**src/rtl/uart_boot_loader_pkg.sv**
```systemverilog
`default_nettype none
// ============================================================================
// Module      : uart_boot_loader_pkg
// Description : Shared constants and types for the UART boot loader: the frame
//               magic byte, loader/receiver state encodings and the baud
//               divisor helper.
// Revision    : 1.0 - initial release
// ============================================================================
package uart_boot_loader_pkg;

    // First byte of every boot frame.
    localparam logic [7:0] c_MAGIC = 8'hB5;

    typedef enum logic [2:0] {
        ST_WAIT_MAGIC = 3'd0,
        ST_LEN_LO     = 3'd1,
        ST_LEN_HI     = 3'd2,
        ST_DATA       = 3'd3,
        ST_DONE       = 3'd4
    } loader_state_t;

    typedef enum logic [1:0] {
        RX_IDLE  = 2'd0,
        RX_START = 2'd1,
        RX_DATA  = 2'd2,
        RX_STOP  = 2'd3
    } rx_state_t;

    // System clocks per UART bit (integer division).
    function automatic int clks_per_bit(input int clock_freq, input int bit_rate);
        return clock_freq / bit_rate;
    endfunction

endpackage
`default_nettype wire

```
**src/rtl/uart_boot_loader_rx.sv**
```systemverilog
`default_nettype none
// ============================================================================
// Module      : uart_rx_byte
// Description : 8N1 UART receiver. Synchronises rx through two flops, detects
//               the start edge, re-checks the start bit at half a bit period
//               and samples data/stop bits at their midpoints.
// Ports       : clk, reset     - system clock, synchronous active-high reset
//               rx             - asynchronous serial input, idle high
//               data[7:0]      - last received byte (valid with 'valid')
//               valid          - 1-cycle pulse, good byte received
//               frame_err      - 1-cycle pulse, stop bit sampled low
// Revision    : 1.0 - initial release
// ============================================================================
module uart_rx_byte
    import uart_boot_loader_pkg::*;
#(
    parameter int CLKS_PER_BIT = 217
) (
    input  logic       clk,
    input  logic       reset,
    input  logic       rx,
    output logic [7:0] data,
    output logic       valid,
    output logic       frame_err
);

    localparam logic [15:0] c_FULL = 16'(CLKS_PER_BIT - 1);
    localparam logic [15:0] c_HALF = 16'(CLKS_PER_BIT / 2 - 1);

    logic        r_sync1;
    logic        r_sync2;
    logic        r_prev;
    rx_state_t   r_state;
    rx_state_t   w_next;
    logic [15:0] r_cnt;
    logic [2:0]  r_bit_idx;
    logic [7:0]  r_shift;
    logic        r_valid;
    logic        r_ferr;
    logic        w_fall;
    logic        w_hit;

    assign w_fall = r_prev & ~r_sync2;

    // Sample point for the current state.
    always_comb begin
        w_hit = 1'b0;
        unique case (r_state)
            RX_START:         w_hit = (r_cnt == c_HALF);
            RX_DATA, RX_STOP: w_hit = (r_cnt == c_FULL);
            default:          w_hit = 1'b0;
        endcase
    end

    always_comb begin
        w_next = r_state;
        unique case (r_state)
            RX_IDLE:  if (w_fall) w_next = RX_START;
            // A start bit that is high again at mid-bit was a glitch.
            RX_START: if (w_hit) w_next = r_sync2 ? RX_IDLE : RX_DATA;
            RX_DATA:  if (w_hit && (r_bit_idx == 3'd7)) w_next = RX_STOP;
            // Return to idle at the stop midpoint so a back-to-back start edge
            // half a bit later is caught.
            RX_STOP:  if (w_hit) w_next = RX_IDLE;
            default:  w_next = RX_IDLE;
        endcase
    end

    always_ff @(posedge clk) begin
        if (reset) begin
            r_sync1   <= 1'b1;
            r_sync2   <= 1'b1;
            r_prev    <= 1'b1;
            r_state   <= RX_IDLE;
            r_cnt     <= '0;
            r_bit_idx <= '0;
            r_shift   <= '0;
            r_valid   <= 1'b0;
            r_ferr    <= 1'b0;
        end else begin
            r_sync1 <= rx;
            r_sync2 <= r_sync1;
            r_prev  <= r_sync2;
            r_state <= w_next;
            r_valid <= 1'b0;
            r_ferr  <= 1'b0;

            if ((r_state == RX_IDLE) || w_hit) begin
                r_cnt <= '0;
            end else begin
                r_cnt <= r_cnt + 16'd1;
            end

            if (r_state == RX_IDLE) begin
                r_bit_idx <= '0;
            end

            if (w_hit && (r_state == RX_DATA)) begin
                r_shift   <= {r_sync2, r_shift[7:1]};
                r_bit_idx <= r_bit_idx + 3'd1;
            end

            if (w_hit && (r_state == RX_STOP)) begin
                r_valid <= r_sync2;
                r_ferr  <= ~r_sync2;
            end
        end
    end

    assign data      = r_shift;
    assign valid     = r_valid;
    assign frame_err = r_ferr;

endmodule
`default_nettype wire

```
**src/rtl/uart_boot_loader.sv**
```systemverilog
`default_nettype none
// ============================================================================
// Module      : uart_boot_loader
// Description : Receives a framed program image over UART (magic 0xB5, 16-bit
//               LE word count, LE data words), writes it to memory one word at
//               a time and holds the CPU in reset until the image is loaded.
// Ports       : clk, reset     - system clock, synchronous active-high reset
//               rx             - asynchronous UART receive line
//               mem_we         - 1-cycle word write strobe
//               mem_addr       - word address of the write
//               mem_wdata      - write data
//               cpu_reset_o    - CPU reset, released once loading is done
//               busy           - frame in progress (length or data phase)
//               error          - sticky framing/length/timeout error
// Revision    : 1.0 - initial release
// ============================================================================
module uart_boot_loader
    import uart_boot_loader_pkg::*;
#(
    parameter int CLOCK_FREQ     = 25000000,
    parameter int BIT_RATE       = 115200,
    parameter int MEMORY_SIZE    = 4096,
    parameter int TIMEOUT_CYCLES = 25000000
) (
    input  logic                           clk,
    input  logic                           reset,
    input  logic                           rx,
    output logic                           mem_we,
    output logic [$clog2(MEMORY_SIZE)-1:0] mem_addr,
    output logic [31:0]                    mem_wdata,
    output logic                           cpu_reset_o,
    output logic                           busy,
    output logic                           error
);

    localparam int          c_CLKS_PER_BIT = clks_per_bit(CLOCK_FREQ, BIT_RATE);
    localparam int          c_ADDR_W       = $clog2(MEMORY_SIZE);
    localparam logic [31:0] c_TIMEOUT      = 32'(TIMEOUT_CYCLES);

    logic [7:0]          w_rx_data;
    logic                w_rx_valid;
    logic                w_rx_ferr;

    loader_state_t       r_state;
    loader_state_t       w_next;
    logic [7:0]          r_len_lo;
    logic [15:0]         r_len;
    logic [15:0]         r_word_cnt;
    logic [1:0]          r_byte_idx;
    logic [23:0]         r_word;
    logic [c_ADDR_W-1:0] r_addr;
    logic [31:0]         r_wdata;
    logic                r_we;
    logic                r_cpu_reset;
    logic                r_error;
    logic [31:0]         r_timer;

    logic [15:0]         w_len;
    logic                w_busy;
    logic                w_timeout;
    logic                w_abort;
    logic                w_len_err;
    logic                w_write;

    uart_rx_byte #(
        .CLKS_PER_BIT (c_CLKS_PER_BIT)
    ) u_rx (
        .clk       (clk),
        .reset     (reset),
        .rx        (rx),
        .data      (w_rx_data),
        .valid     (w_rx_valid),
        .frame_err (w_rx_ferr)
    );

    assign w_len     = {w_rx_data, r_len_lo};
    assign w_busy    = (r_state == ST_LEN_LO) || (r_state == ST_LEN_HI) ||
                       (r_state == ST_DATA);
    assign w_timeout = w_busy && (r_timer == c_TIMEOUT);

    always_comb begin
        w_next    = r_state;
        w_abort   = 1'b0;
        w_len_err = 1'b0;
        w_write   = 1'b0;
        unique case (r_state)
            ST_WAIT_MAGIC: begin
                if (w_rx_valid && (w_rx_data == c_MAGIC)) w_next = ST_LEN_LO;
            end
            ST_LEN_LO: begin
                if (w_timeout || w_rx_ferr) w_abort = 1'b1;
                else if (w_rx_valid)        w_next  = ST_LEN_HI;
            end
            ST_LEN_HI: begin
                if (w_timeout || w_rx_ferr) begin
                    w_abort = 1'b1;
                end else if (w_rx_valid) begin
                    if (w_len == 16'd0) begin
                        w_next = ST_DONE;
                    end else if (32'(w_len) > 32'(MEMORY_SIZE)) begin
                        w_len_err = 1'b1;
                        w_next    = ST_WAIT_MAGIC;
                    end else begin
                        w_next = ST_DATA;
                    end
                end
            end
            ST_DATA: begin
                // Timeout takes priority over a byte landing in the same cycle.
                if (w_timeout || w_rx_ferr) begin
                    w_abort = 1'b1;
                end else if (w_rx_valid && (r_byte_idx == 2'd3)) begin
                    w_write = 1'b1;
                    if (r_word_cnt == 16'(r_len - 16'd1)) w_next = ST_DONE;
                end
            end
            ST_DONE:  w_next = ST_DONE;
            default:  w_next = ST_WAIT_MAGIC;
        endcase
        if (w_abort) w_next = ST_WAIT_MAGIC;
    end

    always_ff @(posedge clk) begin
        if (reset) begin
            r_state     <= ST_WAIT_MAGIC;
            r_len_lo    <= '0;
            r_len       <= '0;
            r_word_cnt  <= '0;
            r_byte_idx  <= '0;
            r_word      <= '0;
            r_addr      <= '0;
            r_wdata     <= '0;
            r_we        <= 1'b0;
            r_cpu_reset <= 1'b1;
            r_error     <= 1'b0;
            r_timer     <= '0;
        end else begin
            r_state     <= w_next;
            r_we        <= w_write;
            // Registered from the current state so the release happens one
            // cycle after the final write and never glitches.
            r_cpu_reset <= (r_state != ST_DONE);

            if (w_abort || w_len_err ||
                (w_rx_ferr && (r_state == ST_WAIT_MAGIC))) begin
                r_error <= 1'b1;
            end

            if (!w_busy || w_timeout || w_rx_valid) begin
                r_timer <= '0;
            end else begin
                r_timer <= r_timer + 32'd1;
            end

            if (w_write) begin
                r_wdata <= {w_rx_data, r_word};
            end

            if (w_abort) begin
                r_byte_idx <= '0;
                r_word_cnt <= '0;
                r_addr     <= '0;
                r_len      <= '0;
            end else begin
                if (r_we) begin
                    r_addr <= r_addr + 1'b1;
                end
                if (w_rx_valid) begin
                    unique case (r_state)
                        ST_LEN_LO: r_len_lo <= w_rx_data;
                        ST_LEN_HI: r_len    <= w_len;
                        ST_DATA: begin
                            // Three shifts leave bytes 0..2 in [23:0]; the
                            // fourth byte is merged directly into the write.
                            r_word     <= {w_rx_data, r_word[23:8]};
                            r_byte_idx <= r_byte_idx + 2'd1;
                            if (r_byte_idx == 2'd3) begin
                                r_word_cnt <= r_word_cnt + 16'd1;
                            end
                        end
                        default: ;
                    endcase
                end
            end
        end
    end

    assign mem_we      = r_we;
    assign mem_addr    = r_addr;
    assign mem_wdata   = r_wdata;
    assign cpu_reset_o = r_cpu_reset;
    assign busy        = w_busy;
    assign error       = r_error;

endmodule
`default_nettype wire
```
**config.mk**
```make
export PLATFORM = asap7
export DESIGN_NAME = uart_boot_loader
export DESIGN_NICKNAME = d
export VERILOG_FILES = /design/src/rtl/uart_boot_loader_pkg.sv /design/src/rtl/uart_boot_loader_rx.sv /design/src/rtl/uart_boot_loader.sv
export SDC_FILE = /design/constraint.sdc
export NUM_CORES = 1
export LEC_CHECK = 0
export BUFFER_PORTS_ARGS = -buffer_cell BUFx2_ASAP7_75t_R
export CORE_MARGIN = 1.2
export CORE_UTILIZATION = 42
export CORNER = BC
export CTS_BUF_LIST = BUFx16f_ASAP7_75t_R
export CTS_CLUSTER_DIAMETER = 50
export DETAILED_ROUTE_END_ITERATION = 6
export SLEW_MARGIN = 20
export SYNTH_ARGS = -nofsm -noshare
export SYNTH_HDL_FRONTEND = slang
export SYNTH_SLANG_ARGS = --single-unit
```
**constraint.sdc**
```tcl
# times in ps, capacitances in fF
create_clock -name clk -period 810 [get_ports clk]
set_input_delay 81 -clock clk [delete_from_list [all_inputs] [get_ports clk]]
set_output_delay 81 -clock clk [all_outputs]
set_load 5 [all_outputs]
```
==> metrics.md, run 1 <==
| Metric | Value |
|---|---|
| Routed M4 length | `108 microns` |
| Gr ovfl total | `0` |
| Die area | `372 sq um` |
| Clk buf depth | `2` |
| Yosys warning count | `1` |
| Syn Nets | `911` |
| CP max FO | `32` |
| Nets | `934` |
| Post-synth cell types | `33` |
| DRT iter0 DRCs | `176` |
| Routed WL | `1950 microns` |
| Status | `completed` |
| Core area | `277 sq um` |
| Number of global-route vias before repair | `6649` |
| Top post-synthesis cells by area | `DFFHQNx1, NAND2x1, OA211x2, AND3x1, INVx1` |
| Die width | `19.3 microns` |
| Postcts setup bufs | `0` |
| Hold_buf cts | `0` |
| Total power divided by cell area | `5570 nW/um^2` |
| M2 Routed Length | `888 microns` |
| Worst-skew pair later-pin latency | `55 ps` |
| Clock skew | `13.8 ps` |
| Most common cell after layout, fill and taps aside | `DFFHQNx1` |
| Top-Level Pins | `51` |
| Largest net degree at the start of global routing | `82` |
| Seq/Total Area, Yosys | `44.4%` |
| Crit Path Category | `register to register` |
| Placer Congestion | `0.536` |
| Die Ht | `19.3 microns` |
| Cts repair resizes | `0` |
| FFs w/ async S/R, synth | `0%` |
| Via count | `7534` |
| DRC viols | `0` |
| Clock sink total | `182` |
| Worst-margin pin slew | `213 ps` |
| Slew HR | `33.5%` |
| Layout filler cell count | `1374` |
| Final setup fails | `0` |
| Cells after DPL | `1032` |
| Hold slack | `34.7 ps` |
| Tmin final | `324 ps` |
| CTS Buf Count | `17` |
| Overall Global Routing Usage | `6.41%` |
| Post-synth top area share | `44.4%` |
| Lkg Pwr | `89.9 nW` |
| Syn Area/Cell | `0.132 sq um` |
| Most frequent cells in the layout | `DFFHQNx1, NAND2x1, INVx1` |
| Synth area leader | `DFFHQNx1` |
| Routed len/inst | `1.83 microns` |
| Ratio of cells with drive above 1 in the final layout | `29.9%` |
| Dpl ws | `473 ps` |
| Max_cap viols | `0` |
| Rows | `61` |
| Setup tns final | `0 ps` |
| Worst setup SP type | `register` |
| Post-Synthesis Cells | `908` |
| VDD IR-drop max | `0.00345 V` |
| Routed wire length on M3 | `921 microns` |
| First-pass GRT wire length | `3170 microns` |
| Root Buffer | `BUFx16f` |
| Synth Cell Area | `120 sq um` |
| Period utilization | `40.0%` |
| CTS tree | `done` |
| Crit. End Element | `register` |
| RSZ-0062 raised after global routing | `no` |
| Hold Crit Class | `register to register` |
| Fin cells | `1066` |
| ANT nets after route | `0` |
| Hold Vio Cnt, Final | `0` |
| Slew Viols, Final | `0` |
| PortBufs | `50` |
| Area grow syn2layout | `11.0%` |
| Ant. Diodes | `0` |
| CP required | `845 ps` |
| Clock slew at reported path FFs | `13 ps` |
| Most used DFF post-synth | `DFFHQNx1` |
| Crit path DAT | `359 ps` |
| Initial Utilization | `43.3%` |
| Max Freq | `3090 MHz` |
| Final HPWL from detailed placement | `1310 microns` |
| Number of H-tree levels | `4` |
| Max layer used | `M5` |
| Drt first pass iters | `4` |
| Final WS setup | `486 ps` |
| Vias/cell | `7.07` |
| #FFs+latches synth | `182` |
-- final cells by class --
| cell class | count | area (sq um) | share of cell area, % |
|---|---|---|---|
| Inverter | 104 | 4.58 | 3.45 |
| Multi-Input combinational cell | 572 | 58.2 | 43.8 |
| Clock inverter | 14 | 3.34 | 2.51 |
| Sequential cell | 182 | 53.1 | 40.0 |
| Timing Repair Buffer | 54 | 4.26 | 3.21 |
| Clock buffer | 18 | 5.77 | 4.35 |
| Tap cell | 122 | 3.56 | 2.68 |
-- flip-flops by register name, indices dropped and copies added, names as in the netlist, 2 cells and up --
register and flops:
mem_wdata 32, r_timer 32, r_word 24, r_len 16
r_word_cnt 16, u_rx.r_cnt 16, mem_addr 12, r_len_lo 8
u_rx.data 8, r_state 3, u_rx.r_bit_idx 3, r_byte_idx 2
u_rx.r_state 2
-- path summary, 6_finish.rpt --
| kind | from | to | slack [ps] | depth (start not counted) |
|---|---|---|---|---|
| setup / recovery | r_timer[1]$_SDFF_PP0_ | r_word[0]$_SDFFE_PP0P_ | 486 | 6 |
| hold / removal | u_rx.r_sync1$_SDFF_PP1_ | u_rx.r_sync2$_SDFF_PP1_ | 35 | 1 |
| setup reg to reg | r_timer[1]$_SDFF_PP0_ | r_word[0]$_SDFFE_PP0P_ | 486 | 6 |
| hold reg to reg | u_rx.r_sync1$_SDFF_PP1_ | u_rx.r_sync2$_SDFF_PP1_ | 35 | 1 |
-- synthesized netlist by cell type, types with 2 or more instances --
cell type / n
AND2x2: 22
AND2x4: 2
AND3x1: 83
AND4x1: 23
AND5x1: 9
AO21x1: 5
AO32x1: 2
AOI21x1: 5
BUFx2: 47
BUFx6f: 2
DFFHQNx1: 182
INVx1: 103
NAND2x1: 151
NAND3x1: 2
NOR2x1: 7
NOR3x1: 2
OA211x2: 91
OA21x2: 9
OAI21x1: 18
OR2x2: 26
OR2x4: 2
OR3x1: 46
OR3x4: 3
OR4x1: 14
OR5x1: 9
XNOR2x2: 20
XOR2x2: 17
-- power by group --
group	internal [mW]	total [mW]	switching [mW]
registers	0.339	0.340	0.000643
clock network	0.221	0.392	0.171
logic	0.00235	0.00721	0.00481
total	0.563	0.739	0.176
-- metrics by stage --
step	cell area (sq um)	total power, mW	util (%)
finish	133	0.739	48.0
global route	133	0.755	48.0
detailed placement	123	0.358	44.6
global placement	123	0.358	44.6
CTS	132	0.743	47.8
floorplan	120	0.358	-
-- critical path, stage by stage, from the launching register on --
cell and delay, ps:
DFFHQNx1 51, AND4x1 26, AND5x1 30, AND3x1 24, AND3x1 27, OR3x1 85
OA211x2 40
-- kinds of logic after synthesis --
kind of cell    share of synthesized area (%)
compound gates                           12.8
xor+xnor                                 4.96
buf+inv                                  7.01
flops                                    44.4
simple gates                             30.9
-- layer usage --
| layer | vias up | global-route usage [%] |
|---|---|---|
| M2 | 4117 | 15.8 |
| M5 | 0 | 1.48 |
| M1 | 3125 | - |
| M4 | 37 | 1.80 |
| M3 | 255 | 12.3 |
| M6 | 0 | 0 |
| M7 | - | 0 |
(Power assumes the default switching activity.)
==> run 2, diff against run 1 <==
clock period = 270 ps   (was 810 ps; I/O delays follow)
==> run 2 against run 1 <==
  * Die area did not move
  * Global-route usage rose by 0.36 points
  * Critical path depth rose by 1
  * Clock-buffer cell count rose by 1
  * Sequential power rose to 3.0 times the previous value
  * Largest cell class unchanged
  * Critical path type unchanged
  * Utilization rose by 2.0 points
  * Power rose to 3.0 times the previous value
  * Worst setup slack got worse by 470 ps
  * Via count rose by 3.5%
==> metrics.md, run 2 (same netlist as run 1, synthesis figures left out) <==
| Metric | Value |
|---|---|
| Status | `completed (unchanged)` |
| Most frequent cells in the layout | `DFFHQNx1, NAND2x1, INVx1 (unchanged)` |
| Clk buf depth | `2 (unchanged)` |
| First-pass GRT wire length | `3330 microns (was 3170 microns)` |
| Number of H-tree levels | `4 (unchanged)` |
| Worst-margin pin slew | `115 ps (was 213 ps)` |
| Crit Path Category | `register to register (unchanged)` |
| Placer Congestion | `0.540 (was 0.536)` |
| ANT nets after route | `0 (unchanged)` |
| Routed len/inst | `1.80 microns (was 1.83 microns)` |
| Clock skew | `6.42 ps (was 13.8 ps)` |
| Comb pwr share | `1.1% (was 1.0%)` |
| Slew HR | `63.9% (was 33.5%)` |
| Final non-filler cell area | `138 sq um (was 133 sq um)` |
| Hold Vio Cnt, Final | `0 (unchanged)` |
| Max layer used | `M5 (unchanged)` |
| CP max FO | `5 (was 32)` |
| Clock sink total | `182 (unchanged)` |
| Drt first pass iters | `4 (unchanged)` |
| Max Freq | `3880 MHz (was 3090 MHz)` |
| Sw frac | `23.6% (was 23.8%)` |
| Nets | `989 (was 934)` |
| Layout filler cell count | `1359 (was 1374)` |
| Sequential Power Share | `45.4% (was 46.0%)` |
| Clock share of power | `53.6% (was 53.0%)` |
| Worst setup SP type | `register (unchanged)` |
| Placed Instance Area | `128 sq um (was 123 sq um)` |
| Die Ht | `19.3 microns (unchanged)` |
| Initial Utilization | `43.3% (unchanged)` |
| Hold Crit Class | `input pin to register (was register to register)` |
| Total power divided by cell area | `16300 nW/um^2 (was 5570 nW/um^2)` |
| Reg area | `53.1 sq um (about the same)` |
| Lkg Pwr | `98.7 nW (was 89.9 nW)` |
| Ant. Diodes | `0 (unchanged)` |
| Routed wire length on M3 | `942 microns (was 921 microns)` |
| RSZ-0062 raised after global routing | `no (unchanged)` |
| Hold slack | `16.0 ps (was 34.7 ps)` |
| Routed M4 length | `119 microns (was 108 microns)` |
| DRT iter0 DRCs | `267 (was 176)` |
| CTS tree | `done (unchanged)` |
| Root Buffer | `BUFx16f (unchanged)` |
| M2 Routed Length | `920 microns (was 888 microns)` |
| Slew Viols, Final | `0 (unchanged)` |
| Core area | `277 sq um (unchanged)` |
| Crit path DAT | `296 ps (was 359 ps)` |
| Max_cap viols | `0 (unchanged)` |
| Ratio of cells with drive above 1 in the final layout | `34.0% (was 29.9%)` |
| Via count | `7799 (was 7534)` |
| Top-Level Pins | `51 (unchanged)` |
| Area grow syn2layout | `15.6% (was 11.0%)` |
| Rows | `61 (unchanged)` |
| Final HPWL from detailed placement | `1420 microns (was 1310 microns)` |
| Worst-skew pair later-pin latency | `50 ps (was 55 ps)` |
| Final WS setup | `12.2 ps (was 486 ps)` |
| Final setup fails | `0 (unchanged)` |
| Die width | `19.3 microns (unchanged)` |
| Overall Global Routing Usage | `6.77% (was 6.41%)` |
| CTS Buf Count | `17 (unchanged)` |
| Most common cell after layout, fill and taps aside | `DFFHQNx1 (unchanged)` |
| CP required | `308 ps (was 845 ps)` |
| Tmin final | `258 ps (was 324 ps)` |
| Largest net degree at the start of global routing | `75 (was 82)` |
| Crit. End Element | `register (unchanged)` |
| PortBufs | `50 (unchanged)` |
| Internal power | `1.72 mW (was 0.563 mW)` |
| Net switching power | `0.531 mW (was 0.176 mW)` |
| Number of global-route vias before repair | `7037 (was 6649)` |
| VDD IR-drop max | `0.00972 V (was 0.00345 V)` |
| Die area | `372 sq um (unchanged)` |
| Area of the multi-input gates | `58.2 sq um (about the same)` |
| Dpl ws | `11.2 ps (was 473 ps)` |
| DRC viols | `0 (unchanged)` |
| Final Power | `2.25 mW (was 0.739 mW)` |
| Clock slew at reported path FFs | `12 ps (was 13 ps)` |
| Period utilization | `95.5% (was 40.0%)` |
| Routed WL | `2020 microns (was 1950 microns)` |
| Vias/cell | `6.96 (was 7.07)` |
| Gr ovfl total | `0 (unchanged)` |
run 2: final timing paths:
check             cells after the start                              to  slack (ps)                    start
setup / recovery                      7     r_word_cnt[14]$_SDFFE_PP0P_          12    u_rx.valid$_SDFF_PP0_
setup reg to reg                      7     r_word_cnt[14]$_SDFFE_PP0P_          12    u_rx.valid$_SDFF_PP0_
hold reg to reg                       1         u_rx.r_sync2$_SDFF_PP1_          31  u_rx.r_sync1$_SDFF_PP1_
hold / removal                        4  u_rx.r_bit_idx[0]$_SDFFE_PP0P_          16                    reset
run 2: timing repair:
item / CTS / global route
setup buffers: 0 / 0
endpoints found under the setup margin: 0 / 0
hold buffers: 6 / 0
gates resized for setup: 0 / 0
hold endpoints to repair: 5 / 0
run 2: power by group through the flow:
stage / logic [mW] / clock network (mW) / registers [mW]
3_5_place_dp: 0.0223 / 0 / 1.05
2_1_floorplan: 0.0211 / 0 / 1.05
3_3_place_gp: 0.0224 / 0 / 1.05
4_1_cts: 0.0242 / 1.22 / 1.02
6_report: 0.0241 / 1.20 / 1.02
5_1_grt: 0.0255 / 1.25 / 1.02
run 2: cell type report:
| class | instances | share of cell area, % |
|---|---|---|
| Multi-Input combinational cell | 572 | 42.1 |
| Clock inverter | 13 | 2.50 |
| Tap cell | 122 | 2.57 |
| Timing Repair Buffer | 109 | 6.73 |
| Inverter | 104 | 3.31 |
| Sequential cell | 182 | 38.4 |
| Clock buffer | 19 | 4.41 |
run 2: per-stage QoR:
stage,utilization (%),instances,setup TNS (ps)
finish,50.0,1121,0
floorplan,-,908,-40.0
detailed placement,46.4,1083,0
CTS,50.0,1121,0
global route,50.0,1121,0
global placement,46.4,1083,0
run 2: critical path, cell delays in order, from the launching register on:
cell	delay [ps]
DFFHQNx1	39
OR3x1	23
OR4x1	33
OR5x1	37
OR5x2	45
OR4x2	33
XOR2x2	25
AND2x4	13
run 2: per-layer routing:
metal | global-route usage [%] | vias to the layer above
M7 | 0 | -
M6 | 0 | 0
M5 | 1.70 | 0
M4 | 1.95 | 35
M3 | 12.6 | 279
M2 | 17.0 | 4250
M1 | - | 3235
